**src/rtl/btn_evt_pkg.sv**
```systemverilog
// rtl/btn_evt_pkg.sv - shared state encoding and default tick values for btn_event_decoder
//
// Purpose : state type and parameter defaults used by the button event decoder.
// Contents: state_t (3-bit, IDLE=0), DEF_* tick defaults, is_held() helper.
package btn_evt_pkg;

  typedef enum logic [2:0] {
    ST_IDLE   = 3'd0,
    ST_PRESS1 = 3'd1,
    ST_WAIT2  = 3'd2,
    ST_PRESS2 = 3'd3,
    ST_LONG   = 3'd4
  } state_t;

  localparam int DEF_CNT_WIDTH    = 8;
  localparam int DEF_LONG_TICKS   = 100;
  localparam int DEF_DBL_TICKS    = 30;
  localparam int DEF_REPEAT_TICKS = 10;

  // States in which the button is physically down.
  function automatic logic is_held(input state_t s);
    return (s == ST_PRESS1) || (s == ST_PRESS2) || (s == ST_LONG);
  endfunction

endpackage

```
**src/rtl/btn_event_decoder.sv**
```systemverilog
// rtl/btn_event_decoder.sv - classifies debounced button activity into single-cycle events
//
// Purpose : turns the debounced button level into SHORT/LONG/DOUBLE/REPEAT pulses,
//           all timing counted in CE ticks.
// Config  : define BTN_AUTOREPEAT_EN to enable auto-repeat while long-held;
//           otherwise o_repeat is tied to 0.
// Ports   : i_clk          system clock
//           i_rst          synchronous reset, active high
//           i_ce           timing tick (enables the tick counter)
//           i_btn_in       debounced button level, synchronous to i_clk
//           o_short_press  1-cycle pulse, single click confirmed
//           o_long_press   1-cycle pulse, hold reached LONG_TICKS
//           o_double_click 1-cycle pulse, second click released
//           o_repeat       1-cycle pulse, auto-repeat tick
//           o_btn_held     level, button down (PRESS1/PRESS2/LONG)
module btn_event_decoder
  import btn_evt_pkg::*;
#(
  parameter int CNT_WIDTH    = DEF_CNT_WIDTH,
  parameter int LONG_TICKS   = DEF_LONG_TICKS,
  parameter int DBL_TICKS    = DEF_DBL_TICKS,
  parameter int REPEAT_TICKS = DEF_REPEAT_TICKS
) (
  input  logic i_clk,
  input  logic i_rst,
  input  logic i_ce,
  input  logic i_btn_in,
  output logic o_short_press,
  output logic o_long_press,
  output logic o_double_click,
  output logic o_repeat,
  output logic o_btn_held
);

`ifndef SYNTHESIS
  if (CNT_WIDTH < 1 || CNT_WIDTH > 31 ||
      LONG_TICKS < 2 || LONG_TICKS >= (1 << CNT_WIDTH) ||
      DBL_TICKS < 1 || DBL_TICKS >= (1 << CNT_WIDTH) ||
      REPEAT_TICKS < 1 || REPEAT_TICKS >= (1 << CNT_WIDTH)) begin : g_param_check
    $error("btn_event_decoder: illegal CNT_WIDTH / *_TICKS parameter combination");
  end
`endif

  // Thresholds compare against cnt before it increments, hence TICKS-1.
  localparam logic [CNT_WIDTH-1:0] LONG_LAST = CNT_WIDTH'(LONG_TICKS - 1);
  localparam logic [CNT_WIDTH-1:0] DBL_LAST  = CNT_WIDTH'(DBL_TICKS - 1);
  localparam logic [CNT_WIDTH-1:0] CNT_MAX   = '1;

  state_t               r_state;
  state_t               w_next_state;
  logic [CNT_WIDTH-1:0] r_cnt;
  logic [CNT_WIDTH-1:0] w_cnt_next;
  logic                 r_btn_q;
  logic                 w_rise;
  logic                 w_fall;
  logic                 w_cnt_clr;
  logic                 w_short;
  logic                 w_long;
  logic                 w_dbl;

  // r_btn_q is 0 out of reset, so a button already down at release reads as a rise.
  assign w_rise = i_btn_in & ~r_btn_q;
  assign w_fall = ~i_btn_in & r_btn_q;

`ifdef BTN_AUTOREPEAT_EN
  localparam logic [CNT_WIDTH-1:0] REP_LAST = CNT_WIDTH'(REPEAT_TICKS - 1);
  logic w_rep;
  // A fall in the same cycle leaves LONG and wins over the repeat.
  assign w_rep     = (r_state == ST_LONG) && !w_fall && i_ce && (r_cnt == REP_LAST);
  assign w_cnt_clr = (w_next_state != r_state) || w_rep;
`else
  assign w_cnt_clr = (w_next_state != r_state);
`endif

  always_comb begin
    w_next_state = r_state;
    w_short      = 1'b0;
    w_long       = 1'b0;
    w_dbl        = 1'b0;
    unique case (r_state)
      ST_IDLE: begin
        if (w_rise) w_next_state = ST_PRESS1;
      end
      ST_PRESS1: begin
        // Releasing on the threshold tick still counts as a click.
        if (w_fall) begin
          w_next_state = ST_WAIT2;
        end else if (i_ce && r_cnt == LONG_LAST) begin
          w_next_state = ST_LONG;
          w_long       = 1'b1;
        end
      end
      ST_WAIT2: begin
        // A second press on the timeout tick still makes a double click.
        if (w_rise) begin
          w_next_state = ST_PRESS2;
        end else if (i_ce && r_cnt == DBL_LAST) begin
          w_next_state = ST_IDLE;
          w_short      = 1'b1;
        end
      end
      ST_PRESS2: begin
        if (w_fall) begin
          w_next_state = ST_IDLE;
          w_dbl        = 1'b1;
        end
      end
      ST_LONG: begin
        if (w_fall) w_next_state = ST_IDLE;
      end
      default: w_next_state = ST_IDLE;
    endcase
  end

  always_comb begin
    w_cnt_next = r_cnt;
    if (w_cnt_clr) begin
      w_cnt_next = '0;
    end else if (i_ce && r_cnt != CNT_MAX) begin
      w_cnt_next = r_cnt + 1'b1;
    end
  end

  always_ff @(posedge i_clk) begin
    if (i_rst) begin
      r_state        <= ST_IDLE;
      r_cnt          <= '0;
      r_btn_q        <= 1'b0;
      o_short_press  <= 1'b0;
      o_long_press   <= 1'b0;
      o_double_click <= 1'b0;
      o_btn_held     <= 1'b0;
    end else begin
      r_state        <= w_next_state;
      r_cnt          <= w_cnt_next;
      r_btn_q        <= i_btn_in;
      o_short_press  <= w_short;
      o_long_press   <= w_long;
      o_double_click <= w_dbl;
      o_btn_held     <= is_held(w_next_state);
    end
  end

`ifdef BTN_AUTOREPEAT_EN
  always_ff @(posedge i_clk) begin
    if (i_rst) begin
      o_repeat <= 1'b0;
    end else begin
      o_repeat <= w_rep;
    end
  end
`else
  assign o_repeat = 1'b0;
`endif

endmodule

```
**config.mk**
```make
export PLATFORM = asap7
export DESIGN_NAME = btn_event_decoder
export DESIGN_NICKNAME = d
export VERILOG_FILES = /design/src/rtl/btn_evt_pkg.sv /design/src/rtl/btn_event_decoder.sv
export SDC_FILE = /design/constraint.sdc
export NUM_CORES = 1
export LEC_CHECK = 0
export ABC_AREA = 1
export BUFFER_PORTS_ARGS = -buffer_cell BUFx2_ASAP7_75t_R
export CELL_PAD_IN_SITES_DETAIL_PLACEMENT = 1
export CELL_PAD_IN_SITES_GLOBAL_PLACEMENT = 1
export CORE_MARGIN = 2
export CORE_UTILIZATION = 45
export CORNER = WC
export DETAILED_ROUTE_END_ITERATION = 7
export PLACE_DENSITY = 0.73
export SYNTH_ARGS = -nofsm -noshare
export SYNTH_HDL_FRONTEND = slang
export SYNTH_SLANG_ARGS = --single-unit
```
**constraint.sdc**
```tcl
# times in ps, capacitances in fF
create_clock -name i_clk -period 478 [get_ports i_clk]
set_clock_uncertainty 10 [all_clocks]
set_input_delay 23.9 -clock i_clk [delete_from_list [all_inputs] [get_ports i_clk]]
set_output_delay 23.9 -clock i_clk [all_outputs]
set_load 2 [all_outputs]
```
==> results.toml, run 1 <==
[drt]
post_drt_wl_per_cell_um = 1.54
vias_per_cell = 5.62
wl_um = 278
drt-initial-drc-count = 8
top_layer_used = "M5"
wl_m4_um = 16
ant_nets = 0
drt_first_pass_iters = 3
wl_m3_um = 131
drc = 0
num_vias = 1017
m2_length_um = 121

[sta]
tightest_slew_ps = 167
slew_viol_final = 0
fin_crit_ps = 427
clock.fmax_ghz = 2.34
rsz0062_at_grt = "no"
finalSetupViolations = 0
tns_ps = 0
slew_headroom_pct = 47.9
holdWs_ps = 14.5
fin_crit_sh_pct = 89.4
hold_viol = 0

[synth]
ys.flop_type = "DFFHQNx1"
syn_nets = 134
ys_seq_area_share_pct = 26.9
syn_area_per_cell_sq_um = 0.133
syn_inst = 130
ys_types = 29
async_reset_ff_share_pct = 0
ys_ff_latch = 16
syn_area_sq_um = 17.3
synth_warnings = 1

[flow_run]
maxCapViolCount = 0

[clock_tree]
postCtsSetupBuffers = 0
cts_sinks = 16
root_buffer = "BUFx2"
cts-resized-gates = 0
numCtsBuffers = 3
clkSlewWorstSetupHoldPaths_ps = 42
clock_latency_ps = 64
clockBufferDepth = 2
cts_tree = "built"
htreeDepth = 1

[critical_path]
cp.arrival_ps = 471
slowest_delay_ps = 127
r2r_end = "r_cnt[7]"
reg2reg_slack_ps = 51
startpoint_type = "flop"
end_kind = "flop"
criticalPathCategory = "flop to flop"
required_ps = 522
crit_fanout = 8
crit_chain = "INVx3 -> NAND2x2 -> NOR2x2 -> NAND2x1 -> OAI21x1 -> OAI21x1 -> NOR3x1"
cp_slowest_cell = "DFFHQNx1"
worst_r2r_startpoint = "r_state[1]"
r2r_cells = 7
cpMostUsedCell = "OAI21x1"

[power]
p_int_w = 0.0000434
p_switching_w = 0.0000211
p_leak_nw = 208
p_comb_share_pct = 24.9
finalPower_w = 0.0000647
clockPowerShare_pct = 21.6
p_seq_share_pct = 53.5
power_density_mw_per_mm2 = 3450
ir_drop_mv = 0.855
netSwitchingFraction_pct = 32.6

[placed_design]
gp_congestion = 0.517
portBuffers = 7
hpwl_um = 233
placed_cells = 175
dpl_cell_area_sq_um = 18.3

[global_route]
grt_pass1_wl_um = 464
grt_max_degree = 11
overflow = 0
grt_usage_pct = 3.61
grt_pass1_vias = 1020

[layout]
nFillCells = 263
final_cells = 181
drive_above_1_share_pct = 29.9
nets = 143
syn2layout_area_growth_pct = 8.25
antennaDiodeCount = 0
final_area_sq_um = 18.7

[floorplanning]
ioPinCount = 9
die_w_um = 10.2
coreArea_sq_um = 36.2
row_count = 22
start_util_pct = 47.8
die_y_um = 10.2
die_area_sq_um = 104

[run_status]
status = "completed"

[hold_path]
min_path_cells = 3
worstHoldStart = "i_btn_in"
worstHoldEndpoint = "r_btn_q"
hold_class = "input pin to flop"
[cells in the final DEF, fill, tap and decap left out, types with 2 or more instances in the layout]
master	n
DFFHQNx1	16
INVx2	2
AND2x2	4
BUFx2	13
INVx1	14
NOR2x2	3
AND2x4	2
AOI21x1	11
NOR3x1	10
XOR2x2	2
OAI21x1	7
NAND2x1	6
AND3x1	5
XNOR2x2	2
NAND2x2	6
OA21x2	2
OR3x1	2
AO21x1	3
AND4x1	2
NAND3x1	5
NOR2x1	13
[through the flow]
stage	util [%]	setup WS, ps
CTS	51.7	44.9
floorplan	-	104
global placement	50.5	62.1
global route	51.7	31.7
detailed placement	50.5	57.3
finish	51.7	50.5
[how the worst max path moves through the flow]
stage | from | to | slack (ps) | cells past startpoint
2_1_floorplan | r_cnt[0] | r_cnt[7] | 104 | 7
3_3_place_gp | r_state[1] | r_cnt[7] | 62 | 7
3_5_place_dp | r_state[1] | r_cnt[7] | 57 | 7
4_1_cts | r_state[1] | r_cnt[7] | 45 | 7
5_1_grt | r_state[1] | r_cnt[7] | 32 | 7
6_report | r_state[1] | r_cnt[7] | 51 | 7
[critical path, delay by kind of cell, from the launching register on]
family / cells / cell delay (ps)
AOI/OAI and AO/OA: 2 / 111
buffers and inverters: 1 / 28
DFF: 1 / 127
and+or+nand+nor: 4 / 139
[cell families after synthesis]
group           synth area share [%]
compound gates                  17.0
other cells                    0.253
xor+xnor                        3.70
buf+inv                         9.76
simple gates                    42.3
flops                           26.9
[repair_timing]
action                                 CTS  global route
setup endpoints to repair                0             0
endpoints found under the hold margin    5             0
hold buffers                             3             0
[cell usage after synthesis, types with 3 or more instances]
library cell | n | area share, %
DFFHQNx1 | 16 | 27
INVx1 | 14 | 3.5
NOR2x1 | 13 | 6.6
AOI21x1 | 11 | 7.4
NOR3x1 | 10 | 9.3
OAI21x1 | 7 | 4.7
NAND2x1 | 6 | 3.0
NAND2x2 | 6 | 5.1
AND3x1 | 5 | 2.5
BUFx6f | 5 | 4.2
NAND3x1 | 5 | 4.6
AND2x2 | 4 | 2.0
AO21x1 | 3 | 1.5
NOR2x2 | 3 | 2.5
[power groups by stage]
stage	combinational [W]	clock (W)	sequential [W]
floorplan	0.0000158	0	0.0000351
global placement	0.0000158	0	0.0000359
detailed placement	0.0000159	0	0.0000359
CTS	0.0000162	0.0000145	0.0000347
global route	0.0000169	0.0000155	0.0000347
finish	0.0000161	0.0000139	0.0000346
[routing by layer]
layer,track usage [%],vias up
M7,0,-
M6,0,0
M5,1.35,0
M4,1.15,9
M3,6.96,26
M2,8.09,550
M1,-,432
[state kept, by name (all words and copies together) (netlist names)]
register / flops
r_btn_q: 1
o_btn_held: 1
r_state: 3
r_cnt: 8
o_short_press: 1
o_double_click: 1
o_long_press: 1
[cell type report]
class	count	area, sq um	share of cell area (%)
clock buffer	3	0.219	1.17
sequential	16	4.67	24.9
tap	44	1.28	6.84
multi-input combinational	89	10.9	58.2
timing repair buffer	10	0.729	3.89
inverter	18	0.889	4.74
tie	1	0.0437	0.233
Note: power is estimated with default switching activity, not from simulation.
==> run 2: changes to the inputs <==
MAX_ROUTING_LAYER = M5   (was default)
PLACE_DENSITY = 0.75   (was 0.73)
SKIP_CTS_REPAIR_TIMING = 1   (was default)
==> run 2 against run 1 <==
Setup slack lost 0.90 ps; clock-buffer cell count grew 1; routed wire length grew 4.7%; die area is the same; first-iteration DRC count grew to 3.8 times the previous value; register-to-register slack is essentially flat; total power grew 6.7%; via count grew 5.0%; sequential cell count is the same; core utilization grew 0.32 points; global-route usage grew 1.1 points.
==> results.toml, run 2 (synthesis gave the netlist of run 1 again) <==
[placed_design]
portBuffers = 7
hpwl_um = 243
gp_congestion = 0.531
dpl_cell_area_sq_um = 18.3

[critical_path]
startpoint = "r_state[1]"
startpoint_type = "flop"
required_ps = 526
reg2reg_slack_ps = 50
end_kind = "flop"
criticalPathCategory = "flop to flop"
r2r_cells = 7
crit_fanout = 8
cp.arrival_ps = 477
worst_r2r_startpoint = "r_state[1]"
r2r_end = "r_cnt[7]"

[clock_tree]
numCtsBuffers = 3
root_buffer = "BUFx2"
cts_tree = "built"
clock_latency_ps = 65
clkSlewWorstSetupHoldPaths_ps = 46
cts_sinks = 16
clockBufferDepth = 2
htreeDepth = 1

[power]
finalPower_w = 0.0000690
power_density_mw_per_mm2 = 3660
ir_drop_mv = 1.35
p_leak_nw = 210

[layout]
largest-register = "r_cnt"
drive_above_1_share_pct = 30.4
mostFrequentLayoutCell = "DFFHQNx1"
largest_reg_flops = 8
reg_top3 = "r_cnt (8), r_state (3)"
nets = 143
syn2layout_area_growth_pct = 8.92
final_core_util_pct = 52.1
final_area_sq_um = 18.9
final_cell_mix = "DFFHQNx1, INVx1, NOR2x1, BUFx2, AOI21x1"
antennaDiodeCount = 0

[drt]
num_vias = 1068
ant_nets = 0
drt-initial-drc-count = 30
drt_first_pass_iters = 2
wl_um = 291
post_drt_wl_per_cell_um = 1.60
vias_per_cell = 5.87
drc = 0

[flow_run]
maxCapViolCount = 0

[floorplanning]
coreArea_sq_um = 36.2
ioPinCount = 9
die_area_sq_um = 104
row_count = 22
start_util_pct = 47.8
die_y_um = 10.2
die_w_um = 10.2

[global_route]
overflow = 0
grt_pass1_vias = 1045
grt_max_degree = 11
grt_usage_pct = 4.74
grt_pass1_wl_um = 482

[hold_path]
hold_class = "input pin to flop"
worstHoldStart = "i_rst"
worstHoldEndpoint = "o_double_click"
min_path_cells = 4

[sta]
hold_viol = 0
finalSetupViolations = 0
tightest_slew_ps = 172
fin_crit_ps = 428
holdWs_ps = 8.94
slew_headroom_pct = 46.3
tns_ps = 0
rsz0062_at_grt = "no"
fin_crit_sh_pct = 89.6
clock.fmax_ghz = 2.33
slew_viol_final = 0

[run_status]
status = "completed"
[run 2: changes by cell type in the layout (fill, tap and decap cells not counted), sizes merged]
cell and delta:
BUF +1
[run 2: through the flow]
step                setup WS [ps]  cells
CTS                          47.3    179
detailed placement           56.9    175
floorplan                     104    130
global route                 31.4    182
global placement             68.1    175
finish                       49.6    182
[run 2: report_power, final]
group	switching, W	internal, W	total (W)
Combinational	0.0000104	0.00000579	0.0000164
Sequential	0.00000200	0.0000325	0.0000346
Clock	0.0000101	0.00000800	0.0000181
Total	0.0000225	0.0000463	0.0000690
[run 2: area by class of cell]
cell class,instances,area [sq um]
fillers,249,17.4
well taps,44,1.28
inverters,18,0.889
flip-flops and latches,16,4.67
repair buffers,10,0.729
clock buffers,4,0.335
multi-input cells,89,10.9
tie cells,1,0.0437
[run 2: worst max path at each step]
stage | end | depth (start not counted)
6_report | r_cnt[7] | 7
5_1_grt | r_cnt[1] | 6
4_1_cts | r_cnt[1] | 6
3_5_place_dp | r_cnt[1] | 6
3_3_place_gp | r_cnt[3] | 6
2_1_floorplan | r_cnt[7] | 7
[run 2: critical path: stages, from the launching register on]
cell      delay (ps)
DFFHQNx1         130
INVx3             29
NAND2x2           28
NOR2x2            24
NAND2x1           31
OAI21x1           28
OAI21x1           83
NOR3x1            56
[run 2: per-layer routing]
metal	vias to the layer above	track usage (%)	wire, um	share of wire (%)
M6	0	-	0	0
M1	433	-	-	-
M5	0	1.31	11	3.8
M2	596	8.65	133	46
M4	9	1.11	13	4.5
M3	30	6.65	133	46
M7	-	-	0	0
==> run 3: changes to the inputs <==
ABC_AREA = default   (was 1)
PLACE_DENSITY = 0.77   (was 0.75)
==> run 3 against run 2 <==
Synthesized cell count is 20% lower; hold slack better by 6.0 ps; core utilization is 2.3 points higher; total power is 14% lower; highest routed layer unchanged; die area is 15% lower; routed wire length is 19% lower; non-clock buffer count is 3 higher; largest cell class unchanged; largest power group unchanged; critical path depth is 2 lower; combinational power is 49% lower.
==> results.toml, run 3 <==
[synth]
syn_inst = 104
async_reset_ff_share_pct = 0
yosysTopAreaCellShare_pct = 35.4
synth_top_cells_by_area = "DFFHQNx1, XNOR2x1, INVx1, NOR2x1, OR3x1"
ys_types = 30
yosys.area.top_type = "DFFHQNx1"
yosys-top-cells-count = "DFFHQNx1, INVx1, NOR2x1, OR3x1"
syn_area_per_cell_sq_um = 0.127
ys_seq_area_share_pct = 35.4
syn_area_sq_um = 13.2
ys_ff_latch = 16
synth_most_common_cell = "DFFHQNx1"
synth_warnings = 1
syn_nets = 108
ys.flop_type = "DFFHQNx1"

[critical_path]
reg2reg_slack_ps = 56
crit_fanout = 5
startpoint_type = "flop"
r2r_end = "r_cnt[4]"
cp.arrival_ps = 458
worst_r2r_startpoint = "r_cnt[2]"
criticalPathCategory = "flop to flop"
required_ps = 514
r2r_cells = 5
end_kind = "flop"

[placed_design]
placed_cells = 145
portBuffers = 7
dpl_cell_area_sq_um = 14.3
hpwl_um = 181
dp_slack_ps = 60.3
gp_congestion = 0.524

[clock_tree]
clockBufferDepth = 2
clock_latency_ps = 66
cts_sinks = 16
numCtsBuffers = 3
cts_tree = "built"
root_buffer = "BUFx2"
htreeDepth = 1
clkSlewWorstSetupHoldPaths_ps = 46

[layout]
syn2layout_area_growth_pct = 13.1
largest-register = "r_cnt"
multi_input_area_sq_um = 7.12
register_area_sq_um = 4.67
final_cell_mix = "BUFx2, DFFHQNx1, INVx1, NOR2x1, OR3x1"
drive_above_1_share_pct = 28.7
largest_reg_flops = 8
nFillCells = 212
antennaDiodeCount = 0
nets = 120
reg_top3 = "r_cnt (8), r_state (3)"
final_area_sq_um = 14.9
final_cells = 153

[flow_run]
maxCapViolCount = 0

[sta]
holdWs_ps = 14.9
tns_ps = 0
fin_crit_ps = 422
slew_headroom_pct = 64.5
tightest_slew_ps = 114
worst_slack_ps = 55.6
clock.fmax_ghz = 2.37
finalSetupViolations = 0
hold_viol = 0
fin_crit_sh_pct = 88.4
slew_viol_final = 0
rsz0062_at_grt = "no"

[global_route]
overflow = 0
grt_pass1_vias = 875
grt_pass1_wl_um = 402
grt_usage_pct = 4.52
grt_max_degree = 10

[floorplanning]
start_util_pct = 48.1
row_count = 19
coreArea_sq_um = 27.4
die_area_sq_um = 88.6
die_w_um = 9.41
ioPinCount = 9
die_y_um = 9.41

[drt]
wl_um = 237
vias_per_cell = 5.92
drt_first_pass_iters = 2
drc = 0
ant_nets = 0
post_drt_wl_per_cell_um = 1.55
num_vias = 906
drt-initial-drc-count = 12

[run_status]
status = "completed"

[hold_path]
worstHoldEndpoint = "o_short_press"
min_path_cells = 3
worstHoldStart = "i_btn_in"
hold_class = "input pin to flop"

[power]
power_density_mw_per_mm2 = 3990
p_leak_nw = 177
ir_drop_mv = 1.71
==> run 3: cell types whose count changed in the layout (fill, tap and decap cells not counted), sizes merged, moves of 3 or more <==
| cell | previous run | this run |
|---|---|---|
| NAND3 | 6 | 1 |
| NOR2 | 16 | 6 |
| BUF | 14 | 17 |
| AND4 | 2 | 9 |
| NAND2 | 12 | 4 |
| OAI21 | 7 | 2 |
| OR4 | 0 | 5 |
| AND2 | 6 | 3 |
| OR3 | 2 | 6 |
| NOR3 | 10 | 1 |
| INV | 18 | 15 |
| AOI21 | 11 | 3 |
==> run 3: worst max path at each step <==
| stage | to | start | cells after the start | slack (ps) |
|---|---|---|---|---|
| 2_1_floorplan | r_cnt[4] | r_cnt[2] | 5 | 79 |
| 3_3_place_gp | r_cnt[4] | r_cnt[0] | 5 | 68 |
| 3_5_place_dp | r_cnt[4] | r_cnt[0] | 5 | 60 |
| 4_1_cts | r_cnt[4] | r_cnt[2] | 5 | 55 |
| 5_1_grt | r_cnt[4] | r_cnt[2] | 5 | 40 |
| 6_report | r_cnt[4] | r_cnt[2] | 5 | 56 |
==> run 3: layer usage <==
layer	up-vias	part of all wire, %	routed length (um)	global-route usage (%)
M1	376	-	-	-
M2	488	44	104	8.10
M3	34	47	111	6.17
M4	8	5.5	13	1.15
M5	0	3.8	9	1.53
M6	0	0	0	-
M7	-	0	0	-
==> run 3: logic make-up (layout without fill, tap and decap cells) <==
group                      Yosys count  after routing  synth area share [%]
buffers and inverters               21             32                  10.3
AOI/OAI and AO/OA                   14             14                  12.3
and+or+nand+nor                     47             47                  35.4
adders and majority gates            1              1                 0.996
xor gates and xnor gates             4              4                  5.31
DFF                                 16             16                  35.4
other                                1              1                 0.332
==> run 3: critical path: stages (launching register included) <==
cell and delay (ps):
DFFHQNx1 113, OR3x1 74, OR4x1 80, AND5x1 53
XNOR2x1 18, AND4x2 53
==> run 3: through the flow <==
step	util, %	power (W)
floorplan	-	0.0000413
CTS	53.3	0.0000594
detailed placement	52.0	0.0000422
global route	54.3	0.0000614
global placement	52.0	0.0000421
finish	54.3	0.0000595
==> run 3: area by class of cell <==
class,instances,area share (%)
Tap cell,38,7.44
Clock buffer,4,2.25
Multi-Input combinational cell,66,47.7
Tie cell,1,0.294
Inverter,15,4.60
Sequential cell,16,31.3
Timing Repair Buffer,13,6.36
==> run 3: power by group <==
part | total [W] | leakage (nW) | internal (W) | switching, W
Clock | 0.0000183 | 4.71 | 0.00000800 | 0.0000103
Sequential | 0.0000330 | 41.4 | 0.0000319 | 0.00000101
Combinational | 0.00000829 | 131 | 0.00000364 | 0.00000451
Total | 0.0000595 | 177 | 0.0000436 | 0.0000158
